Note: the PDK is modified. The flow below ran on ASAP7 with modified .lib files, in which the cells' delays, pin capacitances and power were randomly rescaled. The results are therefore not those of the original ASAP7. The other PDK files (.lef, .gds, wire RC) are unchanged.

===== config.mk =====
export PLATFORM = asap7
export DESIGN_NAME = clk_lock_ctrl
export DESIGN_NICKNAME = d
export VERILOG_FILES = /design/src/rtl/clk_lock_ctrl.sv
export SDC_FILE = /design/constraint.sdc
export NUM_CORES = 1
export LEC_CHECK = 0
export BC_NLDM_LIB_FILES = /design/modified/asap7sc7p5t_AO_RVT_FF_nldm_211120.lib /design/modified/asap7sc7p5t_INVBUF_RVT_FF_nldm_220122.lib /design/modified/asap7sc7p5t_OA_RVT_FF_nldm_211120.lib /design/modified/asap7sc7p5t_SIMPLE_RVT_FF_nldm_211120.lib /design/modified/asap7sc7p5t_SEQ_RVT_FF_nldm_220123.lib
export BUFFER_PORTS_ARGS = -buffer_cell BUFx2_ASAP7_75t_R
export CAP_MARGIN = 20
export CORE_UTILIZATION = 30
export CORNER = BC
export CTS_CLUSTER_SIZE = 10
export DETAILED_ROUTE_END_ITERATION = 16
export GPL_ROUTABILITY_DRIVEN = 1
export GPL_TIMING_DRIVEN = 0
export PLACE_DENSITY = 0.49
export SYNTH_ARGS = -nofsm -noshare
export SYNTH_HDL_FRONTEND = slang
export SYNTH_SLANG_ARGS = --single-unit

===== constraint.sdc =====
# times in ps, capacitances in fF
create_clock -name BUS_CLK -period 690 [get_ports BUS_CLK]
set_input_delay 34.5 -clock BUS_CLK [delete_from_list [all_inputs] [get_ports BUS_CLK]]
set_output_delay 34.5 -clock BUS_CLK [all_outputs]
set_load 3 [all_outputs]

===== src/rtl/clk_lock_ctrl.sv =====
// clk_lock_ctrl: DCM reset/lock supervisor with timeout retry, settle window and lock-loss recovery
//   BUS_CLK/BUS_RST : clock, synchronous active-high reset
//   DCM_LOCKED      : asynchronous LOCKED from the DCM
//   SOFT_RST        : restart request (priority over all FSM conditions)
//   DCM_RST         : DCM reset pin, CLK_READY: clocks settled, FAIL: retries exhausted
//   STATE/RETRY_CNT/LOSS_CNT : status
module clk_lock_ctrl #(
    parameter int RST_CYCLES    = 16,
    parameter int LOCK_TIMEOUT  = 4096,
    parameter int SETTLE_CYCLES = 256,
    parameter int MAX_RETRY     = 4,
    parameter int CNT_WIDTH     = 16
) (
    input  logic       BUS_CLK,
    input  logic       BUS_RST,
    input  logic       DCM_LOCKED,
    input  logic       SOFT_RST,
    output logic       DCM_RST,
    output logic       CLK_READY,
    output logic       FAIL,
    output logic [2:0] STATE,
    output logic [3:0] RETRY_CNT,
    output logic [7:0] LOSS_CNT
);
    typedef enum logic [2:0] {
        ST_RESET_HOLD = 3'd0,
        ST_WAIT_LOCK  = 3'd1,
        ST_SETTLE     = 3'd2,
        ST_READY      = 3'd3,
        ST_FAIL       = 3'd4
    } state_t;
    state_t state, nxt;
    logic [1:0] sync;
    logic lk_s;
    logic last_try;
    logic [CNT_WIDTH-1:0] cnt, cnt_nxt;
    logic [3:0] retry_nxt;
    logic [7:0] loss_nxt;
    assign lk_s = sync[1];
    assign last_try = RETRY_CNT == 4'(MAX_RETRY - 1);
    assign STATE = state;
    always_comb begin
        nxt = state;
        retry_nxt = RETRY_CNT;
        loss_nxt = LOSS_CNT;
        case (state)
            ST_RESET_HOLD: nxt = (cnt == CNT_WIDTH'(RST_CYCLES - 1)) ? ST_WAIT_LOCK : state;
            ST_WAIT_LOCK: begin
                // a lock seen on the timeout cycle still wins
                if (lk_s) nxt = ST_SETTLE;
                else if (cnt == CNT_WIDTH'(LOCK_TIMEOUT - 1)) begin
                    nxt = last_try ? ST_FAIL : ST_RESET_HOLD;
                    retry_nxt = RETRY_CNT + 4'd1;
                end
            end
            ST_SETTLE: begin
                // losing lock while settling is a failed attempt, same as a timeout
                if (!lk_s) begin
                    nxt = last_try ? ST_FAIL : ST_RESET_HOLD;
                    retry_nxt = RETRY_CNT + 4'd1;
                end else if (cnt == CNT_WIDTH'(SETTLE_CYCLES - 1)) begin
                    nxt = ST_READY;
                    retry_nxt = 4'd0;
                end
            end
            ST_READY: begin
                if (!lk_s) begin
                    nxt = ST_RESET_HOLD;
                    loss_nxt = (LOSS_CNT == 8'hFF) ? LOSS_CNT : LOSS_CNT + 8'd1;
                end
            end
            ST_FAIL: nxt = state;
            default: nxt = ST_RESET_HOLD;
        endcase
        if (SOFT_RST) begin
            nxt = ST_RESET_HOLD;
            retry_nxt = 4'd0;
            loss_nxt = LOSS_CNT;
        end
        cnt_nxt = (nxt != state || SOFT_RST) ? '0 : cnt + CNT_WIDTH'(1);
    end
    // status outputs are decoded from the next state so they move on the same edge as STATE
    always_ff @(posedge BUS_CLK) begin
        if (BUS_RST) begin
            sync <= 2'b00;
            state <= ST_RESET_HOLD;
            cnt <= '0;
            DCM_RST <= 1'b1;
            CLK_READY <= 1'b0;
            FAIL <= 1'b0;
            RETRY_CNT <= 4'd0;
            LOSS_CNT <= 8'd0;
        end else begin
            sync <= {sync[0], DCM_LOCKED};
            state <= nxt;
            cnt <= cnt_nxt;
            DCM_RST <= nxt == ST_RESET_HOLD;
            CLK_READY <= nxt == ST_READY;
            FAIL <= nxt == ST_FAIL;
            RETRY_CNT <= retry_nxt;
            LOSS_CNT <= loss_nxt;
        end
    end
endmodule


===== asap7_excerpts/config.mk =====
# From asap7/config.mk (excerpt)
# A value set with ?= is a default, which the design's own settings replace.
export DONT_USE_CELLS          = *x1p*_ASAP7* *xp*_ASAP7*
export DONT_USE_CELLS          += SDF* ICG*
export PLACE_DENSITY ?= 0.60
export MIN_ROUTING_LAYER       ?= M2
export MIN_CLK_ROUTING_LAYER   ?= M4
export MAX_ROUTING_LAYER       ?= M7

===== asap7_excerpts/tech.lef =====
# From asap7/lef/asap7_tech_1x_201209.lef (excerpt)
LAYER M2
  TYPE ROUTING ;
  DIRECTION HORIZONTAL ;
  WIDTH 0.018 ;
  PITCH 0.045 0.036 ;
END M2
LAYER M3
  TYPE ROUTING ;
  DIRECTION VERTICAL ;
  PITCH 0.036 ;
  WIDTH 0.018 ;
END M3
LAYER M4
  TYPE ROUTING ;
  DIRECTION HORIZONTAL ;
  PITCH 0.048 ;
  WIDTH 0.024 ;
END M4
LAYER M5
  TYPE ROUTING ;
  DIRECTION VERTICAL ;
  PITCH 0.048 ;
  WIDTH 0.024 ;
END M5
LAYER M6
  TYPE ROUTING ;
  DIRECTION HORIZONTAL ;
  PITCH 0.064 ;
  WIDTH 0.032 ;
END M6
LAYER M7
  TYPE ROUTING ;
  DIRECTION VERTICAL ;
  PITCH 0.064 ;
  WIDTH 0.032 ;
  TYPE ROUTING ;
  DIRECTION VERTICAL ;
END M7
# From asap7/lef/asap7sc7p5t_28_R_1x_220121a.lef (excerpt)
SITE asap7sc7p5t
  CLASS CORE ;
  SIZE 0.054 BY 0.270 ;
END asap7sc7p5t

===== asap7_excerpts/setRC.tcl =====
# From asap7/setRC.tcl (excerpt)
# kohm/um and fF/um, for estimates until the routed wires are extracted.
set_layer_rc -layer M2 -resistance 4.62311E-02 -capacitance 1.84542E-01
set_layer_rc -layer M3 -resistance 3.63251E-02 -capacitance 1.53955E-01
set_layer_rc -layer M4 -resistance 2.03083E-02 -capacitance 1.89434E-01
set_layer_rc -layer M5 -resistance 1.93005E-02 -capacitance 1.71593E-01
set_layer_rc -layer M6 -resistance 1.18619E-02 -capacitance 1.76146E-01
set_layer_rc -layer M7 -resistance 1.25311E-02 -capacitance 1.47030E-01
set_wire_rc -signal -resistance 3.23151E-02 -capacitance 1.73323E-01
set_wire_rc -clock -resistance 5.13971E-02 -capacitance 1.44549E-01

===== asap7_excerpts/modified/cells.lib =====
/* modified .lib: these are not the original PDK's values */
/* Excerpt of the modified library that the flow read. Cells: for some kinds of gate, the type with
   the most instances after synthesis of the first run. It also covers part of the worst setup path
   after layout of the first run. Some of that path's arcs have their delay table, with only the
   index points near the path's slews and loads. Where several tables fit an arc's edges, the
   slowest sets its delay; tables that set no delay on this path are left out. Further tables are
   examples, with their first few index points only. All files have the units and conditions of the
   first. Other cells, attributes and tables are omitted. */
/* /design/modified/asap7sc7p5t_AO_RVT_FF_nldm_211120.lib (modified) */
library (asap7sc7p5t_AO_RVT_FF_nldm_211120) {
  delay_model : table_lookup;
  capacitive_load_unit (1,ff);
  leakage_power_unit : "1pW";
  time_unit : "1ps";
  voltage_unit : "1V";
  nom_voltage : 0.77;
  lu_table_template (delay_template_7x7_x1) {
    variable_1 : input_net_transition;
    variable_2 : total_output_net_capacitance;
  }
  cell (AO21x1_ASAP7_75t_R) {
    area : 0.08748;
    leakage_power () {
      value : 145.987;
    }
    pin (Y) {
      direction : output;
      function : "(A1 * A2) + (B)";
    }
    pin (A1) {
      direction : input;
      capacitance : 0.73781;
    }
    pin (A2) {
      direction : input;
      capacitance : 0.754666;
    }
    pin (B) {
      direction : input;
      capacitance : 0.755011;
    }
  }
  cell (AO21x2_ASAP7_75t_R) {
    area : 0.10206;
    pin (Y) {
      direction : output;
      function : "(A1 * A2) + (B)";
      timing () {
        related_pin : "A2";
        timing_sense : positive_unate;
        timing_type : combinational;
        cell_rise (delay_template_7x7_x1) {
          index_1 ("10, 20, 40");
          index_2 ("5.76, 11.52");
          values ( \
            "27.669, 37.0541", \
            "30.7473, 40.1161", \
            "35.3463, 44.7624" \
          );
        }
      }
    }
    pin (A1) {
      direction : input;
      capacitance : 0.737366;
    }
    pin (A2) {
      direction : input;
      capacitance : 0.756314;
    }
    pin (B) {
      direction : input;
      capacitance : 0.756615;
    }
  }
  cell (AO222x2_ASAP7_75t_R) {
    area : 0.17496;
    pin (Y) {
      direction : output;
      function : "(A1 * A2) + (B1 * B2) + (C1 * C2)";
      timing () {
        related_pin : "C1";
        timing_sense : positive_unate;
        timing_type : combinational;
        when : "(A1 * !A2 * B1 * !B2 * C2)";
        cell_rise (delay_template_7x7_x1) {
          index_1 ("10, 20, 40");
          index_2 ("2.88, 5.76");
          values ( \
            "26.4649, 31.9721", \
            "29.7587, 35.3522", \
            "35.1338, 40.8547" \
          );
        }
      }
    }
    pin (A1) {
      direction : input;
      capacitance : 0.728291;
    }
    pin (A2) {
      direction : input;
      capacitance : 0.687671;
    }
    pin (B1) {
      direction : input;
      capacitance : 0.723726;
    }
    pin (B2) {
      direction : input;
      capacitance : 0.668496;
    }
    pin (C1) {
      direction : input;
      capacitance : 0.776312;
    }
    pin (C2) {
      direction : input;
      capacitance : 0.72513;
    }
  }
}
/* /design/modified/asap7sc7p5t_INVBUF_RVT_FF_nldm_220122.lib (modified) */
library (asap7sc7p5t_INVBUF_RVT_FF_nldm_211120) {
  lu_table_template (delay_template_7x7_x1) {
    variable_1 : input_net_transition;
    variable_2 : total_output_net_capacitance;
  }
  power_lut_template (power_template_7x7_x1) {
    variable_1 : input_transition_time;
    variable_2 : total_output_net_capacitance;
  }
  cell (BUFx2_ASAP7_75t_R) {
    area : 0.0729;
    leakage_power () {
      value : 199.181;
    }
    pin (Y) {
      direction : output;
      function : "A";
    }
    pin (A) {
      direction : input;
      capacitance : 0.646287;
    }
  }
  cell (BUFx6f_ASAP7_75t_R) {
    area : 0.1458;
    pin (Y) {
      direction : output;
      function : "A";
      timing () {
        related_pin : "A";
        timing_sense : positive_unate;
        timing_type : combinational;
        cell_rise (delay_template_7x7_x1) {
          index_1 ("10, 20, 40");
          index_2 ("2.88, 5.76, 11.52");
          values ( \
            "15.944, 18.0566, 21.6966", \
            "19.113, 21.2501, 24.9059", \
            "23.4545, 25.6515, 29.3989" \
          );
        }
      }
    }
    pin (A) {
      direction : input;
      capacitance : 1.49314;
    }
  }
  cell (INVx1_ASAP7_75t_R) {
    area : 0.04374;
    leakage_power () {
      value : 44.6842;
    }
    pin (Y) {
      direction : output;
      function : "!A";
      timing () {
        related_pin : "A";
        timing_sense : negative_unate;
        timing_type : combinational;
        cell_rise (delay_template_7x7_x1) {
          index_1 ("5, 10, 20");
          index_2 ("0.72, 1.44");
          values ( \
            "7.72209, 10.6583", \
            "9.9196, 13.1586", \
            "13.0295, 17.3319" \
          );
        }
      }
      internal_power () {
        related_pin : "A";
        rise_power (power_template_7x7_x1) {
          index_1 ("5, 10, 20");
          index_2 ("0.72, 1.44, 2.88");
          values ( \
            "0.132697, 0.136666, 0.139922", \
            "0.127764, 0.130153, 0.13257", \
            "0.129487, 0.130421, 0.131199" \
          );
        }
      }
    }
    pin (A) {
      direction : input;
      capacitance : 0.943528;
    }
  }
}
/* /design/modified/asap7sc7p5t_OA_RVT_FF_nldm_211120.lib (modified) */
library (asap7sc7p5t_OA_RVT_FF_nldm_211120) {
  lu_table_template (delay_template_7x7_x1) {
    variable_1 : input_net_transition;
    variable_2 : total_output_net_capacitance;
  }
  cell (OAI21x1_ASAP7_75t_R) {
    area : 0.11664;
    leakage_power () {
      value : 122.71;
    }
    pin (Y) {
      direction : output;
      function : "(!A1 * !A2) + (!B)";
      timing () {
        related_pin : "A1";
        timing_sense : negative_unate;
        timing_type : combinational;
        cell_rise (delay_template_7x7_x1) {
          index_1 ("5, 10, 20");
          index_2 ("0.72, 1.44");
          values ( \
            "7.6241, 9.54004", \
            "9.12952, 11.0154", \
            "11.6419, 13.9745" \
          );
        }
      }
    }
    pin (A1) {
      direction : input;
      capacitance : 1.12768;
    }
    pin (A2) {
      direction : input;
      capacitance : 0.981817;
    }
    pin (B) {
      direction : input;
      capacitance : 1.25479;
    }
  }
}
/* /design/modified/asap7sc7p5t_SIMPLE_RVT_FF_nldm_211120.lib (modified) */
library (asap7sc7p5t_SIMPLE_RVT_FF_nldm_250407) {
  lu_table_template (delay_template_7x7) {
    variable_1 : input_net_transition;
    variable_2 : total_output_net_capacitance;
  }
  power_lut_template (power_template_7x7) {
    variable_1 : input_transition_time;
    variable_2 : total_output_net_capacitance;
  }
  cell (AND3x1_ASAP7_75t_R) {
    area : 0.08748;
    cell_leakage_power : 151.533;
    leakage_power () {
      value : 151.533;
    }
    pin (Y) {
      direction : output;
      function : "(A * B * C)";
      internal_power () {
        related_pin : "C";
        rise_power (power_template_7x7) {
          index_1 ("5, 10, 20");
          index_2 ("0.72, 1.44");
          values ( \
            "0.300564, 0.308726", \
            "0.291701, 0.299775", \
            "0.283478, 0.28876" \
          );
        }
      }
    }
    pin (A) {
      direction : input;
      capacitance : 0.77092;
    }
    pin (B) {
      direction : input;
      capacitance : 0.722687;
    }
    pin (C) {
      direction : input;
      capacitance : 0.761592;
    }
  }
  cell (AND4x2_ASAP7_75t_R) {
    area : 0.11664;
    pin (Y) {
      direction : output;
      function : "(A * B * C * D)";
      timing () {
        related_pin : "B";
        timing_sense : positive_unate;
        timing_type : combinational;
        cell_rise (delay_template_7x7) {
          index_1 ("5, 10, 20, 40, 80");
          index_2 ("1.44, 2.88, 5.76");
          values ( \
            "35.3725, 39.9782, 47.4957", \
            "36.7, 41.3138, 48.8205", \
            "39.5371, 44.1423, 51.6425", \
            "44.8236, 49.5154, 57.0975", \
            "52.7687, 57.5035, 65.1791" \
          );
        }
      }
    }
    pin (A) {
      direction : input;
      capacitance : 0.775081;
    }
    pin (B) {
      direction : input;
      capacitance : 0.724098;
    }
    pin (C) {
      direction : input;
      capacitance : 0.721413;
    }
    pin (D) {
      direction : input;
      capacitance : 0.742336;
    }
  }
  cell (AND5x1_ASAP7_75t_R) {
    area : 0.11664;
    pin (Y) {
      direction : output;
      function : "(A * B * C * D * E)";
      timing () {
        related_pin : "D";
        timing_sense : positive_unate;
        timing_type : combinational;
        cell_rise (delay_template_7x7) {
          index_1 ("10, 20, 40");
          index_2 ("5.76, 11.52, 23.04");
          values ( \
            "61.5926, 84.0583, 127.04", \
            "63.4594, 85.8965, 128.881", \
            "66.4477, 88.9608, 131.952" \
          );
        }
      }
    }
    pin (A) {
      direction : input;
      capacitance : 0.667622;
    }
    pin (B) {
      direction : input;
      capacitance : 0.614826;
    }
    pin (C) {
      direction : input;
      capacitance : 0.613159;
    }
    pin (D) {
      direction : input;
      capacitance : 0.612779;
    }
    pin (E) {
      direction : input;
      capacitance : 0.661278;
    }
  }
  cell (NAND2x1_ASAP7_75t_R) {
    area : 0.08748;
    cell_leakage_power : 189.129;
    leakage_power () {
      value : 189.129;
    }
    pin (Y) {
      direction : output;
      function : "(!A) + (!B)";
      timing () {
        related_pin : "A";
        timing_sense : negative_unate;
        timing_type : combinational;
        cell_rise (delay_template_7x7) {
          index_1 ("5, 10, 20");
          index_2 ("0.72, 1.44");
          values ( \
            "6.7468, 8.48876", \
            "8.17276, 9.92513", \
            "10.696, 12.7811" \
          );
        }
      }
    }
    pin (A) {
      direction : input;
      capacitance : 1.01424;
    }
    pin (B) {
      direction : input;
      capacitance : 1.01572;
    }
  }
  cell (NOR2x1_ASAP7_75t_R) {
    area : 0.08748;
    cell_leakage_power : 73.8554;
    leakage_power () {
      value : 73.8554;
    }
    pin (Y) {
      direction : output;
      function : "(!A * !B)";
      timing () {
        related_pin : "A";
        timing_sense : negative_unate;
        timing_type : combinational;
        cell_rise (delay_template_7x7) {
          index_1 ("5, 10");
          index_2 ("0.72, 1.44, 2.88");
          values ( \
            "5.62883, 7.19599, 10.2612", \
            "6.63989, 8.25707, 11.3376" \
          );
        }
      }
    }
    pin (A) {
      direction : input;
      capacitance : 1.18749;
    }
    pin (B) {
      direction : input;
      capacitance : 1.20357;
    }
  }
  cell (OR3x1_ASAP7_75t_R) {
    area : 0.08748;
    cell_leakage_power : 126.684;
    leakage_power () {
      value : 126.684;
    }
    pin (Y) {
      direction : output;
      function : "(A) + (B) + (C)";
      timing () {
        related_pin : "A";
        timing_sense : positive_unate;
        timing_type : combinational;
        cell_rise (delay_template_7x7) {
          index_1 ("5, 10, 20");
          index_2 ("0.72, 1.44, 2.88");
          values ( \
            "9.68596, 11.7041, 15.4868", \
            "11.0504, 13.0711, 16.8611", \
            "12.9142, 14.964, 18.8059" \
          );
        }
      }
    }
    pin (A) {
      direction : input;
      capacitance : 0.764823;
    }
    pin (B) {
      direction : input;
      capacitance : 0.717429;
    }
    pin (C) {
      direction : input;
      capacitance : 0.756134;
    }
  }
  cell (XOR2x2_ASAP7_75t_R) {
    area : 0.16038;
    cell_leakage_power : 200.304;
    leakage_power () {
      value : 200.304;
    }
    pin (Y) {
      direction : output;
      function : "(A * !B) + (!A * B)";
      timing () {
        related_pin : "A";
        timing_sense : non_unate;
        timing_type : combinational;
        cell_rise (delay_template_7x7) {
          index_1 ("5, 10");
          index_2 ("1.44, 2.88");
          values ( \
            "21.1238, 23.4879", \
            "22.4656, 24.8335" \
          );
        }
      }
    }
    pin (A) {
      direction : input;
      capacitance : 1.40411;
    }
    pin (B) {
      direction : input;
      capacitance : 1.52525;
    }
  }
}
/* /design/modified/asap7sc7p5t_SEQ_RVT_FF_nldm_220123.lib (modified) */
library (asap7sc7p5t_SEQ_RVT_FF_nldm_220123) {
  lu_table_template (delay_template_7x7) {
    variable_1 : input_net_transition;
    variable_2 : total_output_net_capacitance;
  }
  power_lut_template (passive_power_template_7x1) {
    variable_1 : input_transition_time;
  }
  cell (DFFHQNx1_ASAP7_75t_R) {
    area : 0.2916;
    leakage_power () {
      value : 334.55;
    }
    pin (QN) {
      direction : output;
      function : "IQN";
      timing () {
        related_pin : "CLK";
        timing_sense : non_unate;
        timing_type : rising_edge;
        cell_rise (delay_template_7x7) {
          index_1 ("20, 40, 80");
          index_2 ("1.44, 2.88, 5.76");
          values ( \
            "41.6373, 47.1374, 56.3467", \
            "45.3863, 50.8845, 60.0927", \
            "50.2582, 55.7576, 64.9671" \
          );
        }
      }
    }
    pin (CLK) {
      direction : input;
      capacitance : 0.51679;
      internal_power () {
        when : "(!D * !QN)";
        fall_power (passive_power_template_7x1) {
          index_1 ("5, 10");
          values ( \
            "0.576651, 0.571996" \
          );
        }
      }
    }
    pin (D) {
      direction : input;
      capacitance : 0.615136;
    }
    ff (IQN,IQNN) {
      clocked_on : "CLK";
      next_state : "!D";
    }
  }
}

# results with the modified .lib
# Cells and area after synthesis of the first run, for the excerpt's cell types
# synth_cells_by_type
cell	count	total_area_um2
DFFHQNx1	35	10.206
INVx1	26	1.137
AND3x1	18	1.575
NAND2x1	10	0.875
OR3x1	10	0.875
AND4x2	9	1.050
NOR2x1	9	0.787
OAI21x1	8	0.933
XOR2x2	6	0.962
BUFx2	5	0.364
AND5x1	4	0.467
AO21x1	4	0.350
AO222x2	1	0.175
BUFx6f	1	0.146
AO21x2	1	0.102
other types (17)	46	5.628
all cells	193	25.632

# Cell delays on the worst setup path of the routed design of the first run
# Loads are pin plus wire capacitance. Wire resistance can move a delay away from a plain table lookup.
# layout_path_start
path_kind	register -> register
launch_clock_arrival_ps	50.0
# layout_path_arcs
cell	arc	edges	input_wire_delay_ps	in_slew_ps	fanout	load_fF	arc_delay_ps
DFFHQNx1	CLK to QN	rise to rise	0.0	31.8	4	3.44	51.0
AND4x2	B to Y	rise to rise	0.2	29.9	4	5.51	53.1
AND5x2	E to Y	rise to rise	1.0	36.0	3	2.49	48.2
AND5x1	D to Y	rise to rise	0.2	22.1	1	0.88	44.7
AO222x2	C1 to Y	rise to rise	0.1	19.1	5	5.35	34.0
AO21x2	A2 to Y	rise to rise	0.3	25.9	7	7.26	33.8
BUFx6f	A to Y	rise to rise	1.5	32.4	10	8.95	25.7
AND4x2	B to Y	rise to rise	0.4	16.8	1	0.65	36.1
# layout_path_end
arrival_time_ps	380.5
required_ps	728.7
setup_slack_ps	348.3

# results with the modified .lib
==> results of run 1 <==
final timing paths:
path | endpoint | depth (start not counted)
setup / recovery | cnt[4] | 7
hold / removal | sync[1] | 3
setup reg to reg | cnt[4] | 7
hold reg to reg | sync[1] | 1
cells in the final DEF, fill, tap and decap left out:
cell type / instances
NOR3x1: 2
XOR2x2: 6
AOI211x1: 1
BUFx2: 33
AO32x1: 1
AO222x2: 1
NAND3x1: 2
INVx2: 1
BUFx3: 1
INVx1: 26
OR4x1: 7
BUFx8: 1
AND4x2: 9
AND5x2: 1
OA211x2: 2
NAND2x1: 10
DFFHQNx1: 35
AO31x2: 1
BUFx12: 1
OR3x1: 10
OAI21x1: 8
AND5x1: 4
AOI21x1: 3
BUFx6f: 1
OR2x4: 1
AND3x1: 18
XNOR2x2: 5
OA21x2: 3
NOR2x1: 9
OR5x1: 3
AO21x2: 1
AND4x1: 5
AO21x1: 4
AND2x2: 5
OR2x2: 3
per-layer routing:
metal | GRT usage | vias to the layer above
M1 | - | 737
M7 | 0 | -
M5 | 0.0144 | 0
M2 | 0.104 | 953
M3 | 0.0874 | 52
M6 | 0 | 0
M4 | 0.0207 | 17
final cells by class:
| type | count | area [µm²] |
|---|---|---|
| buffer | 7 | 0.598 |
| clock buffer | 7 | 0.773 |
| clock inverter | 1 | 0.0583 |
| fill | 439 | 51.7 |
| inverter | 26 | 1.14 |
| multi-input combinational | 125 | 13.7 |
| sequential | 35 | 10.2 |
| tap | 66 | 1.92 |
| timing repair buffer | 23 | 1.68 |
through the flow:
stage	setup slack [ps]	power, mW	area [µm²]
floorplan	368	0.0658	25.6
detailed placement	353	0.0670	29.1
global route	342	0.112	30.1
finish	348	0.108	30.1
CTS	349	0.109	30.0
global placement	352	0.0670	29.1
critical path: cells and delay by family, from the launching register on:
| family | cells | cell delay, ps |
|---|---|---|
| simple gates | 4 | 182 |
| compound gates | 2 | 68 |
| flops | 1 | 51 |
| buf+inv | 1 | 26 |
power by group through the flow:
stage | clock network (mW) | registers, mW | logic [mW]
4_1_cts | 0.0447 | 0.0609 | 0.00380
6_report | 0.0436 | 0.0609 | 0.00385
2_1_floorplan | 0 | 0.0632 | 0.00263
3_3_place_gp | 0 | 0.0633 | 0.00370
5_1_grt | 0.0467 | 0.0609 | 0.00404
3_5_place_dp | 0 | 0.0633 | 0.00368
registers in the layout, indices dropped and copies added, names as in the netlist:
register / cells
CLK_READY: 1
DCM_RST: 1
FAIL: 1
LOSS_CNT: 8
RETRY_CNT: 4
STATE: 2
cnt: 16
sync: 2
logic make-up after synthesis:
logic type	count (synthesis)
xor+xnor	11
flops	35
simple gates	89
buf+inv	33
compound gates	25
==> results.tsv, run 1 <==
metric	value	unit
synth.most_common_cell	DFFHQNx1	
power.density	3600	mW/mm²
synth_fp_nets	197	
drv_cap	0	
holdBufCountCts	1	
htreeDepth	2	
synth_area_leaders	DFFHQNx1 (40%), AND3x1 (6.1%), INVx1 (4.4%)	
synth_comb_area_leader	simple AND/OR/NAND/NOR gates	
ys_types	32	
p_leak	38.0	nW
cp.arrival	380	ps
whs	10.7	ps
crit_start	cnt[13]	
min_path_type	primary input to register	
track_usage	0.0462	
place_inst	280	
grt-ovfl-total	0	
synthFlopType	DFFHQNx1	
m2_length	204	µm
final_core_util	0.368	
ys_ff_latch	35	
yosysTopAreaCell	DFFHQNx1	
start_kind	register	
crit_path_end_kind	register	
rows	33	
cell_internal_pwr	0.0776	mW
area_delta_synth_final	17.3	%
wl_m4	28	µm
synthCells	193	
firstDrtPassIters	3	
drive_gt1_frac	0.339	
clockPowerShare	0.403	
fin_crit	342	ps
crit_top_cell	AND4x2	
ant_nets	0	
io_buffers	21	
drtIter0Drc	45	
share_seq_of_total_power	0.562	
worstMarginPinSlew	75.0	ps
cp_max_fo	10	
critPathSlowestCell	AND4x2	
synth_simple_gate_area_frac	0.349	
reg2reg_slack	348	ps
cts_made_buffers	5	
synthTopCellsByCount	DFFHQNx1 (35), INVx1 (26), AND3x1 (18)	
cts_setup_buffers	0	
final_nets	227	
worst-setup-path-type	register to register	
fin_skew	4.39	ps
setup_tns	0	ps
grt_pass1_wl	738	µm
vdd_drop_max	737	µV
num_vias	1759	
routed_wirelength	453	µm
path_cells	AND4x2, AND5x2, AND5x1, AO222x2, AO21x2, BUFx6f, AND4x2	
ys_seq_area_frac	0.398	
fmax	2930	MHz
insertion_delay	50	ps
power_frac_comb	0.036	
synth_compound_area_frac	0.116	
synth_area	25.6	µm²
cts_tree	done	
insertedDiodeCount	0	
die_area	126	µm²
cts_root_buffer	BUFx2	
switching_power	0.0307	mW
drv_slew	0	
synth_top_area_frac	0.398	
die_h	11.2	µm
min_period_over_period	0.495	
synthAdderAreaFrac	0	
hold_violations	0	
cp_slowest_stage_delay	53	ps
grt_max_degree	12	
gp_congestion	0.502	
initial_utilization	0.313	
core-area	81.8	µm²
vias_per_cell	6.07	
setup_viol	0	
slew_headroom	0.765	
synth.avg_cell_area	0.133	µm²
wl_per_cell	1.56	µm
rsz0062_at_grt	false	
numClockSinks	35	
hp-start	BUS_RST	
cp.required	729	ps
synthArstFlopShare	0	
path_clk_slew	32	ps
grt_pass1_vias	1642	
netSwitchingFraction	0.283	
timing.rr.start	cnt[13]	
fp.dieW	11.2	µm
io_pins	22	
synth-xor-area-share	0.0688	
top_layer_used	M5	
clockBufferDepth	2	
drc	0	
m3_length	208	µm
status	complete, no violations	
fin_cells	290	
dp_hpwl	334	µm
yosys_warnings	1	
ctsResizeCount	0	
Note: power is estimated with default switching activity, not from simulation.
==> run 2: changes to the inputs <==
--- a/config.mk
+++ b/config.mk
@@ -14,7 +14,7 @@
 export DETAILED_ROUTE_END_ITERATION = 16
 export GPL_ROUTABILITY_DRIVEN = 1
 export GPL_TIMING_DRIVEN = 0
-export PLACE_DENSITY = 0.49
+export PLACE_DENSITY = 0.51
 export SYNTH_ARGS = -nofsm -noshare
 export SYNTH_HDL_FRONTEND = slang
 export SYNTH_SLANG_ARGS = --single-unit
==> constraint.sdc (replaced) <==
# times in ps, capacitances in fF
create_clock -name BUS_CLK -period 300 [get_ports BUS_CLK]
set_input_delay 15 -clock BUS_CLK [delete_from_list [all_inputs] [get_ports BUS_CLK]]
set_output_delay 15 -clock BUS_CLK [all_outputs]
set_load 3 [all_outputs]
# results with the modified .lib
==> run 2 against run 1 <==
Against the previous run:
- non-clock buffer count grew 12
- final cell count is 4.1% higher
- clock power grew 120%
- sequential power rose by 130%
- count of clock-buffer cells in the layout did not move
- critical path type unchanged
==> results.tsv, run 2 (synthesized netlist as in run 1, its figures left out) <==
metric	value	unit	change
status	complete, no violations		
min_path_type	primary input to register		
rr_endpoint	cnt[4]		
crit_path_end_kind	register		
cp.arrival	334	ps	-46 ps
reg2reg_slack	5	ps	-344 ps
worstHoldPathCells	4		+1
cp_max_fo	10		unchanged
worst-setup-path-type	register to register		
gp_congestion	0.506		+0.84%
die_area	126	µm²	unchanged
clockBufferDepth	2		unchanged
timing.rr.start	cnt[13]		
layout_commonest_cell	BUFx2		
drtIter0Drc	34		-24%
area_delta_synth_final	21.0	%	
io_pins	22		unchanged
num_vias	1818		+3.4%
top_regs	cnt (16), LOSS_CNT (8), RETRY_CNT (4)		
path_clk_slew	33	ps	+2 ps
die_h	11.2	µm	unchanged
post_dp_cell_area	29.1	µm²	unchanged
hold-path-endpoint	RETRY_CNT[3]		
firstDrtPassIters	3		unchanged
largest_register_ffs	16		unchanged
ctsResizeCount	0		unchanged
track_usage	0.0471		+0.000856
dp_hpwl	332	µm	-0.54%
fin_cells	302		+4.1%
place_inst	280		unchanged
fin_crit	295	ps	-46.5 ps
grt_pass1_wl	772	µm	+4.6%
final_nets	239		+5.3%
io_buffers	21		unchanged
fmax	3390	MHz	+16%
cts_root_buffer	BUFx2		
drive_gt1_frac	0.373		+0.0336
start_kind	register		
grt_max_degree	12		unchanged
cp.required	339	ps	-390 ps
core-area	81.8	µm²	unchanged
p_total	0.248	mW	+130%
r2r_cells	7		unchanged
initial_utilization	0.313		unchanged
hp-start	BUS_RST		
hold_violations	0		unchanged
slew_headroom	0.767		+0.00133
ant_nets	0		unchanged
setup_tns	0	ps	unchanged
grt-ovfl-total	0		unchanged
worstMarginPinSlew	74.6	ps	-0.427 ps
setup_viol	0		unchanged
vdd_drop_max	1780	µV	+140%
drv_slew	0		unchanged
wl_per_cell	1.51	µm	-3.3%
drv_cap	0		unchanged
fin_skew	4.92	ps	+0.530 ps
multi_input_area	13.7	µm²	unchanged
whs	4.00	ps	-6.67 ps
fin_area	31.0	µm²	+3.2%
insertion_delay	51	ps	about the same
insertedDiodeCount	0		unchanged
top_register	cnt		
fp.dieW	11.2	µm	unchanged
rows	33		unchanged
min_period_over_period	0.984		+0.489
filler_cell_count	445		+1.4%
p_leak	40.9	nW	+7.5%
layout_common_cells	BUFx2 (36), DFFHQNx1 (35), INVx1 (26), AND3x1 (18)		
routed_wirelength	456	µm	+0.66%
htreeDepth	2		unchanged
vias_per_cell	6.02		-0.75%
numClockSinks	35		unchanged
grt_pass1_vias	1706		+3.9%
regArea	10.2	µm²	unchanged
power.density	7980	mW/mm²	+120%
cts_tree	done		
drc	0		unchanged
cts_made_buffers	5		unchanged
[run 2: what timing repair did]
item | 4_1_cts | 5_1_grt
setup endpoints to repair | 16 | 1
pin swaps | 2 | 1
endpoints found under the hold margin | 4 | 0
hold buffers | 5 | 0
setup buffers | 8 | 1
[run 2: per-stage QoR]
step | util | setup WS, ps
2_1_floorplan | - | -8.77
6_report | 0.379 | 4.74
5_1_grt | 0.379 | -0.236
3_3_place_gp | 0.356 | -24.6
3_5_place_dp | 0.356 | -23.8
4_1_cts | 0.378 | 6.65
[run 2: critical path: stages, from the launching register on]
cell and delay [ps]:
DFFHQNx1 46, AND4x2 43, AND5x2 40, AND5x1 43, AO222x2 27, AO21x2 23
BUFx6f 23, AND4x2 36
[run 2: worst max path at each step]
| stage | from | to | slack (ps) |
|---|---|---|---|
| global route | cnt[14] | cnt[4] | -0.2 |
| global placement | cnt[13] | cnt[4] | -25 |
| CTS | cnt[13] | cnt[4] | 7 |
| detailed placement | cnt[13] | cnt[4] | -24 |
| floorplan | cnt[13] | cnt[4] | -9 |
| finish | cnt[13] | cnt[4] | 5 |
[run 2: final cells by class]
| class | count | area share |
|---|---|---|
| plain buffers | 7 | 0.0193 |
| clock buffers | 7 | 0.0230 |
| clock inverters | 1 | 0.00235 |
| inverters | 26 | 0.0367 |
| multi-input cells | 125 | 0.441 |
| flip-flops and latches | 35 | 0.329 |
| well taps | 66 | 0.0620 |
| repair buffers | 35 | 0.0865 |
[run 2: where the power goes]
group | total, mW | switching (mW) | internal (mW)
sequential | 0.140 | 0.00127 | 0.139
combinational | 0.00997 | 0.00637 | 0.00358
clock | 0.0976 | 0.0644 | 0.0332
total | 0.248 | 0.0720 | 0.175
[run 2: metal layers]
metal  up-vias  global-route usage  wire length (µm)
M1         761                   -                 -
M2         970               0.108               198
M3          69              0.0891               209
M4          18              0.0187                33
M5           0              0.0141                15
M6           0                   0                 0
M7           -                   0                 0
